File: src/rtl/vga_timing_pkg.sv
// Shared types, timing constant sets and helpers for the VGA raster timing generator.
package vga_timing_pkg;

  typedef enum logic [1:0] {
    IDLE      = 2'd0,
    RUN       = 2'd1,
    STOP_PEND = 2'd2
  } state_e;

  typedef struct packed {
    int unsigned h_active;
    int unsigned h_fp;
    int unsigned h_sync;
    int unsigned h_bp;
    int unsigned v_active;
    int unsigned v_fp;
    int unsigned v_sync;
    int unsigned v_bp;
    logic        hs_pol;
    logic        vs_pol;
  } vga_timing_t;

  localparam vga_timing_t VGA_640X480_60 = '{
    h_active: 640, h_fp: 16, h_sync: 96, h_bp: 48,
    v_active: 480, v_fp: 10, v_sync: 2,  v_bp: 33,
    hs_pol: 1'b0, vs_pol: 1'b0
  };

  localparam vga_timing_t VGA_800X600_60 = '{
    h_active: 800, h_fp: 40, h_sync: 128, h_bp: 88,
    v_active: 600, v_fp: 1,  v_sync: 4,   v_bp: 23,
    hs_pol: 1'b1, vs_pol: 1'b1
  };

  function automatic int unsigned axis_total(input int unsigned sync_len,
                                             input int unsigned bp_len,
                                             input int unsigned active_len,
                                             input int unsigned fp_len);
    return sync_len + bp_len + active_len + fp_len;
  endfunction

endpackage

File: src/rtl/vga_axis_counter.sv
// Single raster axis: wrapping position counter with sync and active-area decode.
module vga_axis_counter
  import vga_timing_pkg::*;
#(
  parameter int unsigned ACTIVE = 640,
  parameter int unsigned FP     = 16,
  parameter int unsigned SYNC   = 96,
  parameter int unsigned BP     = 48,
  parameter int unsigned CW     = 11
) (
  input  logic          vga_clk,
  input  logic          reset,
  input  logic          clr,
  input  logic          adv,
  output logic          wrap_c,
  output logic          sync_c,
  output logic          active_c,
  output logic [CW-1:0] pos_c
);

  localparam int unsigned TOTAL   = axis_total(SYNC, BP, ACTIVE, FP);
  localparam int unsigned A_START = SYNC + BP;
  localparam int unsigned A_END   = A_START + ACTIVE;

  logic [CW-1:0] cnt_q;
  logic [CW-1:0] cnt_d;

  always_comb begin
    wrap_c   = adv && (cnt_q == CW'(TOTAL - 1));
    sync_c   = cnt_q < CW'(SYNC);
    active_c = (cnt_q >= CW'(A_START)) && (cnt_q < CW'(A_END));
    pos_c    = active_c ? (cnt_q - CW'(A_START)) : '0;

    cnt_d = cnt_q;
    if (clr) begin
      cnt_d = '0;
    end else if (adv) begin
      cnt_d = wrap_c ? '0 : (cnt_q + CW'(1));
    end
  end

  always_ff @(posedge vga_clk or posedge reset) begin
    if (reset) begin
      cnt_q <= '0;
    end else begin
      cnt_q <= cnt_d;
    end
  end

endmodule

File: src/rtl/vga_timing_gen.sv
// Parametrised VGA raster timing generator with frame-boundary start/stop.
// Optional 2x pixel-replication outputs under VGA_TIMING_GEN_PIXREP2_EN.
module vga_timing_gen
  import vga_timing_pkg::*;
#(
  parameter int unsigned H_ACTIVE = VGA_640X480_60.h_active,
  parameter int unsigned H_FP     = VGA_640X480_60.h_fp,
  parameter int unsigned H_SYNC   = VGA_640X480_60.h_sync,
  parameter int unsigned H_BP     = VGA_640X480_60.h_bp,
  parameter int unsigned V_ACTIVE = VGA_640X480_60.v_active,
  parameter int unsigned V_FP     = VGA_640X480_60.v_fp,
  parameter int unsigned V_SYNC   = VGA_640X480_60.v_sync,
  parameter int unsigned V_BP     = VGA_640X480_60.v_bp,
  parameter bit          HS_POL   = VGA_640X480_60.hs_pol,
  parameter bit          VS_POL   = VGA_640X480_60.vs_pol,
  parameter int unsigned CW       = 11
) (
  input  logic          vga_clk,
  input  logic          reset,
  input  logic          enable,
  output logic          HS,
  output logic          VS,
  output logic          blank_n,
  output logic [CW-1:0] x,
  output logic [CW-1:0] y,
  output logic          line_start,
  output logic          frame_start,
  output logic          running
`ifdef VGA_TIMING_GEN_PIXREP2_EN
  ,
  output logic [CW-2:0] xs,
  output logic [CW-2:0] ys,
  output logic          rep_fetch
`endif
);

  state_e        state_q, state_d;
  logic          run_c;
  logic          h_wrap_c, v_wrap_c;
  logic          h_sync_c, v_sync_c;
  logic          h_active_c, v_active_c;
  logic [CW-1:0] h_pos_c, v_pos_c;

  logic          hs_q, hs_d;
  logic          vs_q, vs_d;
  logic          blank_n_q, blank_n_d;
  logic [CW-1:0] x_q, x_d;
  logic [CW-1:0] y_q, y_d;
  logic          line_start_q, line_start_d;
  logic          frame_start_q, frame_start_d;
  logic          running_q, running_d;
`ifdef VGA_TIMING_GEN_PIXREP2_EN
  logic [CW-2:0] xs_q, xs_d;
  logic [CW-2:0] ys_q, ys_d;
  logic          rep_fetch_q, rep_fetch_d;
`endif

  assign run_c = (state_q != IDLE);

  vga_axis_counter #(
    .ACTIVE (H_ACTIVE),
    .FP     (H_FP),
    .SYNC   (H_SYNC),
    .BP     (H_BP),
    .CW     (CW)
  ) u_h_cnt (
    .vga_clk  (vga_clk),
    .reset    (reset),
    .clr      (!run_c),
    .adv      (run_c),
    .wrap_c   (h_wrap_c),
    .sync_c   (h_sync_c),
    .active_c (h_active_c),
    .pos_c    (h_pos_c)
  );

  // Vertical axis steps once per horizontal wrap; its wrap marks the frame end.
  vga_axis_counter #(
    .ACTIVE (V_ACTIVE),
    .FP     (V_FP),
    .SYNC   (V_SYNC),
    .BP     (V_BP),
    .CW     (CW)
  ) u_v_cnt (
    .vga_clk  (vga_clk),
    .reset    (reset),
    .clr      (!run_c),
    .adv      (h_wrap_c),
    .wrap_c   (v_wrap_c),
    .sync_c   (v_sync_c),
    .active_c (v_active_c),
    .pos_c    (v_pos_c)
  );

  always_comb begin
    state_d = state_q;
    unique case (state_q)
      IDLE:      if (enable) state_d = RUN;
      RUN:       if (!enable) state_d = STOP_PEND;
      STOP_PEND: begin
        if (enable) begin
          state_d = RUN;
        end else if (v_wrap_c) begin
          state_d = IDLE;
        end
      end
      default:   state_d = IDLE;
    endcase
  end

  // Output decode of the current counters; IDLE forces every output inactive.
  always_comb begin
    hs_d          = ~HS_POL;
    vs_d          = ~VS_POL;
    blank_n_d     = 1'b0;
    x_d           = '0;
    y_d           = '0;
    line_start_d  = 1'b0;
    frame_start_d = 1'b0;
    running_d     = (state_d != IDLE);
    if (run_c) begin
      hs_d      = h_sync_c ? HS_POL : ~HS_POL;
      vs_d      = v_sync_c ? VS_POL : ~VS_POL;
      blank_n_d = h_active_c && v_active_c;
      if (blank_n_d) begin
        x_d = h_pos_c;
        y_d = v_pos_c;
      end
      line_start_d  = blank_n_d && (h_pos_c == '0);
      frame_start_d = line_start_d && (v_pos_c == '0);
    end
`ifdef VGA_TIMING_GEN_PIXREP2_EN
    xs_d        = x_d[CW-1:1];
    ys_d        = y_d[CW-1:1];
    rep_fetch_d = blank_n_d && !x_d[0];
`endif
  end

  always_ff @(posedge vga_clk or posedge reset) begin
    if (reset) begin
      state_q       <= IDLE;
      hs_q          <= ~HS_POL;
      vs_q          <= ~VS_POL;
      blank_n_q     <= 1'b0;
      x_q           <= '0;
      y_q           <= '0;
      line_start_q  <= 1'b0;
      frame_start_q <= 1'b0;
      running_q     <= 1'b0;
`ifdef VGA_TIMING_GEN_PIXREP2_EN
      xs_q          <= '0;
      ys_q          <= '0;
      rep_fetch_q   <= 1'b0;
`endif
    end else begin
      state_q       <= state_d;
      hs_q          <= hs_d;
      vs_q          <= vs_d;
      blank_n_q     <= blank_n_d;
      x_q           <= x_d;
      y_q           <= y_d;
      line_start_q  <= line_start_d;
      frame_start_q <= frame_start_d;
      running_q     <= running_d;
`ifdef VGA_TIMING_GEN_PIXREP2_EN
      xs_q          <= xs_d;
      ys_q          <= ys_d;
      rep_fetch_q   <= rep_fetch_d;
`endif
    end
  end

  assign HS          = hs_q;
  assign VS          = vs_q;
  assign blank_n     = blank_n_q;
  assign x           = x_q;
  assign y           = y_q;
  assign line_start  = line_start_q;
  assign frame_start = frame_start_q;
  assign running     = running_q;
`ifdef VGA_TIMING_GEN_PIXREP2_EN
  assign xs          = xs_q;
  assign ys          = ys_q;
  assign rep_fetch   = rep_fetch_q;
`endif

endmodule
File: config.mk
export PLATFORM = ihp-sg13g2
export DESIGN_NAME = vga_timing_gen
export DESIGN_NICKNAME = d
export VERILOG_FILES = /design/src/rtl/vga_timing_pkg.sv /design/src/rtl/vga_axis_counter.sv /design/src/rtl/vga_timing_gen.sv
export SDC_FILE = /design/constraint.sdc
export NUM_CORES = 1
export LEC_CHECK = 0
export BUFFER_PORTS_ARGS = -buffer_cell sg13g2_buf_2
export CORE_MARGIN = 18
export CORE_UTILIZATION = 42
export DETAILED_ROUTE_END_ITERATION = 6
export MAX_ROUTING_LAYER = Metal4
export PLACE_DENSITY = 0.64
export SYNTH_ARGS = -nofsm -noshare
export SYNTH_HDL_FRONTEND = slang
export SYNTH_SLANG_ARGS = --single-unit
File: constraint.sdc
create_clock -name vga_clk -period 1.2 [get_ports vga_clk]
set_clock_uncertainty 0.05 [all_clocks]
set_input_delay 0.12 -clock vga_clk [delete_from_list [all_inputs] [get_ports vga_clk]]
set_output_delay 0.12 -clock vga_clk [all_outputs]
set_load 0.05 [all_outputs]
After elaboration in Yosys (flattened, before gate mapping)
Cells that the tools add are included.

cells by class
  reduce and logical (&&, ||, !) cells = 12
  div/mod/pow operators = 0
  bitwise operators = 0
  multipliers = 0
  add/subtract/negate cells = 4
  mux-type cells = 23
  equality and inequality tests = 5
  $lt $le $gt $ge = 6
  shifts and indexed selects = 0

operators with widths
  operator                 number
  $mux W11                 11
  $add A11 B1 Y11 const B  2
  $eq A11 B10 Y1 const B   2
  $logic_not A11 Y1        2
  $lt A11 B10 Y1 const B   2
  $ge A11 B6 Y1 const B    1
  $ge A11 B8 Y1 const B    1
  $lt A11 B2 Y1 const B    1
  $lt A11 B7 Y1 const B    1
  $sub A11 B6 Y11 const B  1
  $sub A11 B8 Y11 const B  1
  $mux W2                  4
  $logic_and A1 B1 Y1      7
  $mux W1                  7
  $pmux W2 S3              1
  $reduce_bool A2 Y1       2
  $eq A2 B1 Y1 const B     1
  $eq A2 B2 Y1 const B     1
  $logic_not A2 Y1         1
  $ne A2 B1 Y1 const B     1

word-level totals
  word-level logic and storage cells = 61
  RAM bits = 0
  latch bits = 0
  input bits = 3
  memories kept = 0
  ROM bits = 0
  register bits after elaboration = 52
  output and inout port bits = 28

Logic depth before layout (Yosys ltp)
Gate-level depths: netlist (run 1).

  depth in word-level cells = 7
  gate-level depth with buffers = 8
  mapped depth without buffers = 5

Cells and area by module
From an unflattened synthesis (run 1), not the netlist that was laid out.

second synthesis, totals
  cell total of the unflattened synthesis = 286
  area total of the unflattened synthesis = 5107.3 um2

modules (own cells, without submodules)
  module                       area an instance (um2)  cells each  times used  seq. area each (um2)
  vga_timing_gen               2023.1                  81          1           1469.7
  vga_axis_counter at u_v_cnt  1607.4                  110         1           538.9
  vga_axis_counter at u_h_cnt  1476.9                  95          1           538.9

Least setup slack after synthesis (run 1)
OpenSTA, ideal clock, no wires.

  path kind = register to register
  start = register u_h_cnt.cnt_q[0]
  end = register u_v_cnt.cnt_q[8]
  arrival time = 992 ps
  cell stages (with the launch flop) = 7
  path slack = 40 ps
  buffers on the path = 1
  setup time = 118 ps
  clock period less this slack = 1160 ps
  data required time = 1032 ps
  cells stage by stage = dfrbpq_1 > and4_1 > and4_1 > buf_4 > and3_2 > nand2_1 > mux2_1

between the ends
  longest elaborated chain between the ends = 6
  elaborated cells on any way between the ends = 7
  those cells by class = eq/ne (2); mux (3); reduce/logical (2)

RTL lines
  item                      RTL line                source
  start: declaration        vga_axis_counter.sv:25  logic [CW-1:0] cnt_q;
  start signal: assignment  vga_axis_counter.sv:46  cnt_q <= cnt_d;
  $eq A11 B10 Y1 *          vga_axis_counter.sv:29  wrap_c = adv && (cnt_q == CW'(TOTAL - 1));
  $logic_and A1 B1 Y1 *     vga_axis_counter.sv:29
  $logic_and A1 B1 Y1       vga_axis_counter.sv:29
  $mux W11                  vga_axis_counter.sv:38  cnt_d = wrap_c ? '0 : (cnt_q + CW'(1));
  $mux W11                  vga_axis_counter.sv:37  end else if (adv) begin
  $mux W11                  vga_axis_counter.sv:35  if (clr) begin
  end signal: assignment    vga_axis_counter.sv:46
  end: declaration          vga_axis_counter.sv:25

Every way passes the cells marked *; elsewhere a longest branch is shown, timed or not. The select of a mux whose other input is x is not followed.
A chain may end at the register's enable or synchronous reset.

Worst setup path in the final report (run 1)
  start = register u_h_cnt.cnt_q[2]
  end = register u_v_cnt.cnt_q[8]

Same word-level chain as after synthesis.

==> impl_results.md, run 1 <==
* Post-synthesis xor/xnor area fraction at roughly 6.7%
* Width of the die at ~140 µm
* Syn-to-layout area delta at 12.6%
* # fillers at 629
* Top FF cell, synth: dfrbpq_1
* RSZ-0062 raised after global routing: true
* Uppermost layer routed: Metal4
* Crit Path Category: flip-flop to flip-flop
* Critical path peak fanout at 8
* Metal3 routed WL at between 3 and 4 mm
* Crit. End Element: flip-flop
* Slew margin rel. at between 90% and 100%
* Io pins at 31
* Placed cell count at 303
* WL Metal2 at about 3.6 mm
* Yosys reg bits at 49
* Synth Warn # at 1
* Total iterations of the first detailed-routing run at 4
* Final Critical Period at roughly 1.2 ns
* Vias/cell at approximately 5.6
* Num CTS Buffers at 9
* DR WL/cell at around 21 µm
* Final period utilization at between 90 and 100%
* Power per Cell Area at between 600 and 700 nW/µm²
* Final Max Slew Viols at 0
* Vias in the first global route at around 1900
* H-tree depth at 3
* Input/output buffers at 27
* Peak VDD IR at a little under 4 mV
* FF/Latch Area at between 2000 and 2500 µm²
* Register area share after synthesis at between 50% and 60%
* CTS Sinks at just under 50
* Routed Antenna Nets at 0
* Fin util at about half
* Final HPWL DP at around 5.2 mm
* Placer congestion estimate at between 0.5 and 0.6
* Initial core utilization at a little over two fifths
* Number of max-cap violations at 0
* Residual DRC at 0
* Tap cell count at 0
* Final setup viols at 0
* Total number of vias at 1833
* Cells after Synth at roughly 250
* R2r setup slk at around 0.044 ns
* Worst Path Required at 1.26 ns
* Compound-gate portion of the synthesized area at between 4 and 5%
* Largest family of logic cells by synthesized area: simple AND/OR/NAND/NOR gates
* Most frequent cells in the layout: buf_1 (42), dfrbpq_1 (40), buf_2 (35)
* Overflow after GRT at 0
* Global-route wire length before repair at roughly 11 mm
* Routed wire length at around 6.8 mm
* Pins over their fanout limit at 0
* Inserted Diodes at 0
* Fmax at between 0.8 and 0.9 GHz
* Clk slew on worst S/H paths at approximately 0.05 ns
* DP Worst Slack at -0.00902 ns
* Largest net degree at the start of global routing at 9
* Max Root-Sink Buffers at 2
* Share of cells above drive strength 1 at about a quarter
* Synthesized area at approximately 4600 µm²
* Root Buffer: buf_4
* Multi-input logic area at between 1500 and 2000 µm²
* Finished Cell Area at 5120 µm²
* Hold_ws at 0.124 ns
* Core area at between 10000 and 15000 µm²
* Distinct cells, synth at 35
* Metal4 wire len at between 150 and 200 µm
* Worst EP arrival at 1.22 ns
* Slew @ Worst Pin at around 0.23 ns
* Simple-gate share of the synthesized area at around 26%
* Die Ht at roughly 140 µm
* Finished Layout Cells at roughly 330
* Design Power at about 3.2 mW
* Die ar. at between 15000 and 20000 µm²
* Setup TNS at 0 ns
* CTS tree: done
* Final WS setup at roughly 0.044 ns
* Commonest non-fill, non-tap cell in the layout: buf_1
* Reg2reg path depth at 5
* R2r endpoint: u_v_cnt.cnt_q[8]$_DFFE_PP0P_
* Leakage at approximately 360 nW
* Status: completed
* Area after DPL at around 4900 µm²
* Initial antenna violation count at 0
* Final hold violations at 0
* Syn Area/Cell at between 15 and 20 µm²
* Hold crit path type: primary input to asynchronous set/reset pin
* Initial drt markers at a little over 90
* Worst flop-to-flop path startpoint: u_h_cnt.cnt_q[2]$_DFF_PP0_
* Startpoint Class: flip-flop
* Final #Nets at between 300 and 400
* Mux cell area share after synthesis at 0.399%
* Gr usage total at around 6.9%
* FP Rows at 27
* Clock Latency Late Sink at 0.23 ns
worst max path at each step:
stage / from / slack (ns) / endpoint / cells after the start
2_1_floorplan: u_h_cnt.cnt_q[0]$_DFF_PP0_ / 0.04 / u_v_cnt.cnt_q[8]$_DFFE_PP0P_ / 6
3_3_place_gp: u_h_cnt.cnt_q[6]$_DFF_PP0_ / 0.006 / u_v_cnt.cnt_q[8]$_DFFE_PP0P_ / 5
3_5_place_dp: u_h_cnt.cnt_q[6]$_DFF_PP0_ / -0.009 / u_v_cnt.cnt_q[8]$_DFFE_PP0P_ / 5
4_1_cts: u_h_cnt.cnt_q[6]$_DFF_PP0_ / 0.004 / u_v_cnt.cnt_q[8]$_DFFE_PP0P_ / 5
5_1_grt: u_v_cnt.cnt_q[6]$_DFFE_PP0P_ / -0.01 / running$_DFF_PP0_ / 6
6_report: u_h_cnt.cnt_q[2]$_DFF_PP0_ / 0.04 / u_v_cnt.cnt_q[8]$_DFFE_PP0P_ / 5
what timing repair did:
item	in CTS	in global routing
hold endpoints to repair	2	0
setup buffers	0	6
pin swaps	1	10
gates resized for setup	1	18
hold buffers	1	0
endpoints found under the setup margin	6	32
synth_stat cells, types with 7 or more instances:
cell type  number  area [µm²]
nand2_1        10        72.6
xnor2_1        13         189
and2_1         11        99.8
a21oi_1        11        99.8
nand4_1         8        87.1
nor2_2          9        98.0
xor2_1          8         116
buf_4           9         131
inv_1          15        81.6
dfrbpq_1       49        2400
o21ai_1         7        63.5
nor2b_1         8        72.6
nor2_1         29         210
worst max-delay path: stages (launching register included):
cell and delay, ns:
dfrbpq_2 0.20, and4_1 0.17, and4_2 0.25, and3_2 0.18, nand2_2 0.06, mux2_1 0.13
flip-flops by register name, summed over array words and instances, names as in the netlist:
register / flops
frame_start: 1
u_h_cnt.cnt_q: 11
state_q: 2
blank_n: 1
x: 10
VS: 1
y: 9
u_v_cnt.cnt_q: 11
line_start: 1
HS: 1
running: 1
power breakdown:
part / internal, mW / switching [mW] / total [mW]
sequential: 2.27 / 0.0149 / 2.28
clock: 0.294 / 0.355 / 0.649
combinational: 0.0776 / 0.150 / 0.228
cell type report:
type / instances / share of cell area [%]
clock buffers: 9 / 2.55
inverters: 15 / 1.63
repair buffers: 81 / 13.7
clock inverters: 7 / 0.744
tie cells: 3 / 0.425
multi-input cells: 162 / 33.8
flip-flops and latches: 49 / 47.2
per-layer routing:
metal | global-route usage (%) | vias up
Metal1 | - | 1003
Metal2 | 12.4 | 797
Metal3 | 7.98 | 33
Metal4 | 0.0239 | 0
Metal5 | - | -
cell families after synthesis:
family / after synthesis
and+or+nand+nor: 118
DFF: 49
buffers and inverters: 34
AOI/OAI and AO/OA: 22
xor gates and xnor gates: 21
muxes: 1
other: 1
(Power assumes the default switching activity.)
==> run 2, diff against run 1 <==
--- a/config.mk
+++ b/config.mk
@@ -13,4 +13,5 @@
 export PLACE_DENSITY = 0.64
 export SYNTH_ARGS = -nofsm -noshare
 export SYNTH_HDL_FRONTEND = slang
+export SYNTH_HIERARCHICAL = 1
 export SYNTH_SLANG_ARGS = --single-unit
==> impl_results.md, run 2 <==
* Status: finished, violations left
* Violated checks: setup timing
* Hold_ws at 0.0966 ns (-0.0276 ns)
* Share of cells above drive strength 1 at 21.7% (-4.0 points)
* Input/output buffers at 30 (+11%)
* Overflow after GRT at 0 (unchanged)
* Die ar. at 21400 µm² (+9.0%)
* Syn Area/Cell at 17.9 µm² (-3.5%)
* Fmax at 0.743 GHz (-14%)
* Largest stage delay, worst path at 0.19 ns (-0.06 ns)
* Num CTS Buffers at 9 (unchanged)
* Multi-input logic area at 2150 µm² (+24%)
* Initial antenna violation count at 0 (unchanged)
* Critical path peak fanout at 2 (-6)
* FF/Latch Area at 2550 µm² (+5.7%)
* Distinct cells, synth at 38 (+8.6%)
* Sequence of cells on the critical path: and2_1, nand4_1, nor4_2, nand3b_1, nor4_2, nand2b_1, mux2_2, o21ai_1
* R2r setup slk at -0.15 ns (-0.19 ns)
* Pins over their fanout limit at 0 (unchanged)
* Final #Nets at 435 (+34%)
* Area after DPL at 5820 µm² (+20%)
* Routed wire length at 8.19 mm (+20%)
* Finished Cell Area at 6330 µm² (+23%)
* Most used standard cell by instance count after synthesis: dfrbpq_1
* FP Rows at 28 (+3.7%)
* Initial drt markers at 126 (+35%)
* RSZ-0062 raised after global routing: true
* Crit Path Category: flip-flop to flip-flop
* Width of the die at 146 µm (+4.4%)
* Startpoint Class: flip-flop
* Initial core utilization at 43.9% (+0.88 points)
* Inserted Diodes at 0 (unchanged)
* # fillers at 678 (+7.8%)
* Root Buffer: buf_4
* Final Critical Period at 1.35 ns (+0.189 ns)
* Commonest non-fill, non-tap cell in the layout: buf_1
* Residual DRC at 0 (unchanged)
* Io pins at 31 (unchanged)
* Routed Antenna Nets at 0 (unchanged)
* Final Max Slew Viols at 0 (unchanged)
* Final setup viols at 35 (+35)
* List of most frequent post-synthesis cells: dfrbpq_1 (52), and2_1 (36), nor2_1 (24)
* Yosys top cell area share at 49.9% (-2.9 points)
* Core area at 11600 µm² (+9.9%)
* Top FF cell, synth: dfrbpq_1
* Global-route wire length before repair at 13.8 mm (+24%)
* Total number of vias at 2303 (+26%)
* Max Root-Sink Buffers at 2 (unchanged)
* Power per Cell Area at 518 nW/µm² (-16%)
* Register area share after synthesis at 49.9% (-2.9 points)
* Design Power at 3.28 mW (+3.8%)
* Die Ht at 146 µm (+4.4%)
* Top cells by area, synth: dfrbpq_1 (50%), and2_1 (6.4%), buf_16 (4.4%)
* Gr usage total at 7.58% (+0.65 points)
* Dominant cell type by area after synthesis: dfrbpq_1
* Setup TNS at -2.35 ns (-2.35 ns)
* Synth Warn # at 5 (+4)
* Clk slew on worst S/H paths at 0.06 ns (about the same)
* Slew @ Worst Pin at 0.237 ns (+0.00416 ns)
* Final HPWL DP at 6.12 mm (+17%)
* CTS tree: done
* Total iterations of the first detailed-routing run at 4 (unchanged)
* Slew margin rel. at 90.6% (-0.17 points)
* Vias in the first global route at 2427 (+28%)
* Cells after Synth at 286 (+16%)
* Worst EP arrival at 1.41 ns (+0.19 ns)
* DP Worst Slack at -0.171 ns (-0.162 ns)
* Peak VDD IR at 5.10 mV (+28%)
* H-tree depth at 3 (unchanged)
* Final hold violations at 0 (unchanged)
* Most frequent cells in the layout: buf_1 (104), dfrbpq_1 (48), buf_2 (43)
* Number of max-cap violations at 0 (unchanged)
* Tap cell count at 0 (unchanged)
* Yosys reg bits at 52 (+6.1%)
* Worst Path Required at 1.27 ns (about the same)
* Most used cell, CP: nor4_2
* Syn-to-layout area delta at 23.9%
* DR WL/cell at 18.7 µm (-11%)
* Final period utilization at 112% (+16 points)
* Slowest CP cell: dfrbpq_1
* CTS Sinks at 52 (+6.1%)
* Synthesized area at 5110 µm² (+12%)
* Vias/cell at 5.27 (-6.3%)
* Hold crit path type: primary input to asynchronous set/reset pin
* Final WS setup at -0.146 ns (-0.189 ns)
* Clock Latency Late Sink at 0.24 ns (about the same)
* Placer congestion estimate at 0.558 (-0.50%)
* Leakage at 361 nW (-0.42%)
* Crit. End Element: flip-flop
* Largest net degree at the start of global routing at 9 (unchanged)
run 2: cells by family (layout without fill, tap and decap cells):
group	after synthesis	in the layout	share of synthesized area [%]
AND/OR/NAND/NOR	148	148	27.9
flip-flops	52	52	49.9
buffers and inverters	33	183	9.63
AO/OA/AOI/OAI	26	26	5.08
XOR/XNOR	23	23	6.54
other	2	3	0.284
multiplexers	2	2	0.746
run 2: worst max-delay path: cells and delay by family, from the launching register on:
family	cells	cell delay [ns]
simple gates	6	0.82
mux	1	0.12
flops	1	0.19
compound gates	1	0.05
run 2: through the flow:
stage               std cells  utilization, %
floorplan                 287               -
global placement          400            50.1
detailed placement        400            50.1
CTS                       431            53.5
global route              437            54.4
finish                    437            54.4
run 2: path summary, 6_finish.rpt:
kind	startpoint	to	cells past startpoint
min in group vga_clk	enable	state_q[1]$_DFF_PP0_	3
hold / removal	reset	u_v_cnt/cnt_q[9]$_DFFE_PP0P_	2
setup / recovery	u_h_cnt/cnt_q[3]$_DFFE_PP0P_	running$_DFF_PP0_	8
max in group asynchronous	reset	blank_n$_DFF_PP0_	4
hold reg to reg	u_h_cnt/cnt_q[8]$_DFFE_PP0P_	u_h_cnt/cnt_q[8]$_DFFE_PP0P_	2
setup reg to reg	u_h_cnt/cnt_q[3]$_DFFE_PP0P_	running$_DFF_PP0_	8
run 2: repair_timing:
item                       in CTS  in global routing
resized for setup              18                 13
setup endpoints to repair      34                 38
hold buffers                    1                  1
hold endpoints to repair        3                  2
setup buffers                  14                  6
pin swaps                      35                 16
run 2: layer usage:
| metal | vias up | track usage [%] | wire length [µm] |
|---|---|---|---|
| Metal1 | 1292 | - | - |
| Metal2 | 989 | 14.0 | 4490 |
| Metal3 | 22 | 8.34 | 3630 |
| Metal4 | 0 | 0.108 | 71 |
| Metal5 | - | - | 0 |
run 2: cell type report:
type | instances | share of cell area [%]
Clock inverter | 4 | 0.344
Sequential cell | 52 | 40.4
Timing Repair Buffer | 154 | 21.3
Tie cell | 3 | 0.344
Inverter | 13 | 1.29
Clock buffer | 12 | 2.41
Multi-Input combinational cell | 199 | 34.0
run 2: report_power, final:
part	internal (mW)	total, mW	switching [mW]
logic	0.0701	0.196	0.126
registers	2.38	2.39	0.0102
clock network	0.315	0.692	0.377
total	2.77	3.28	0.513
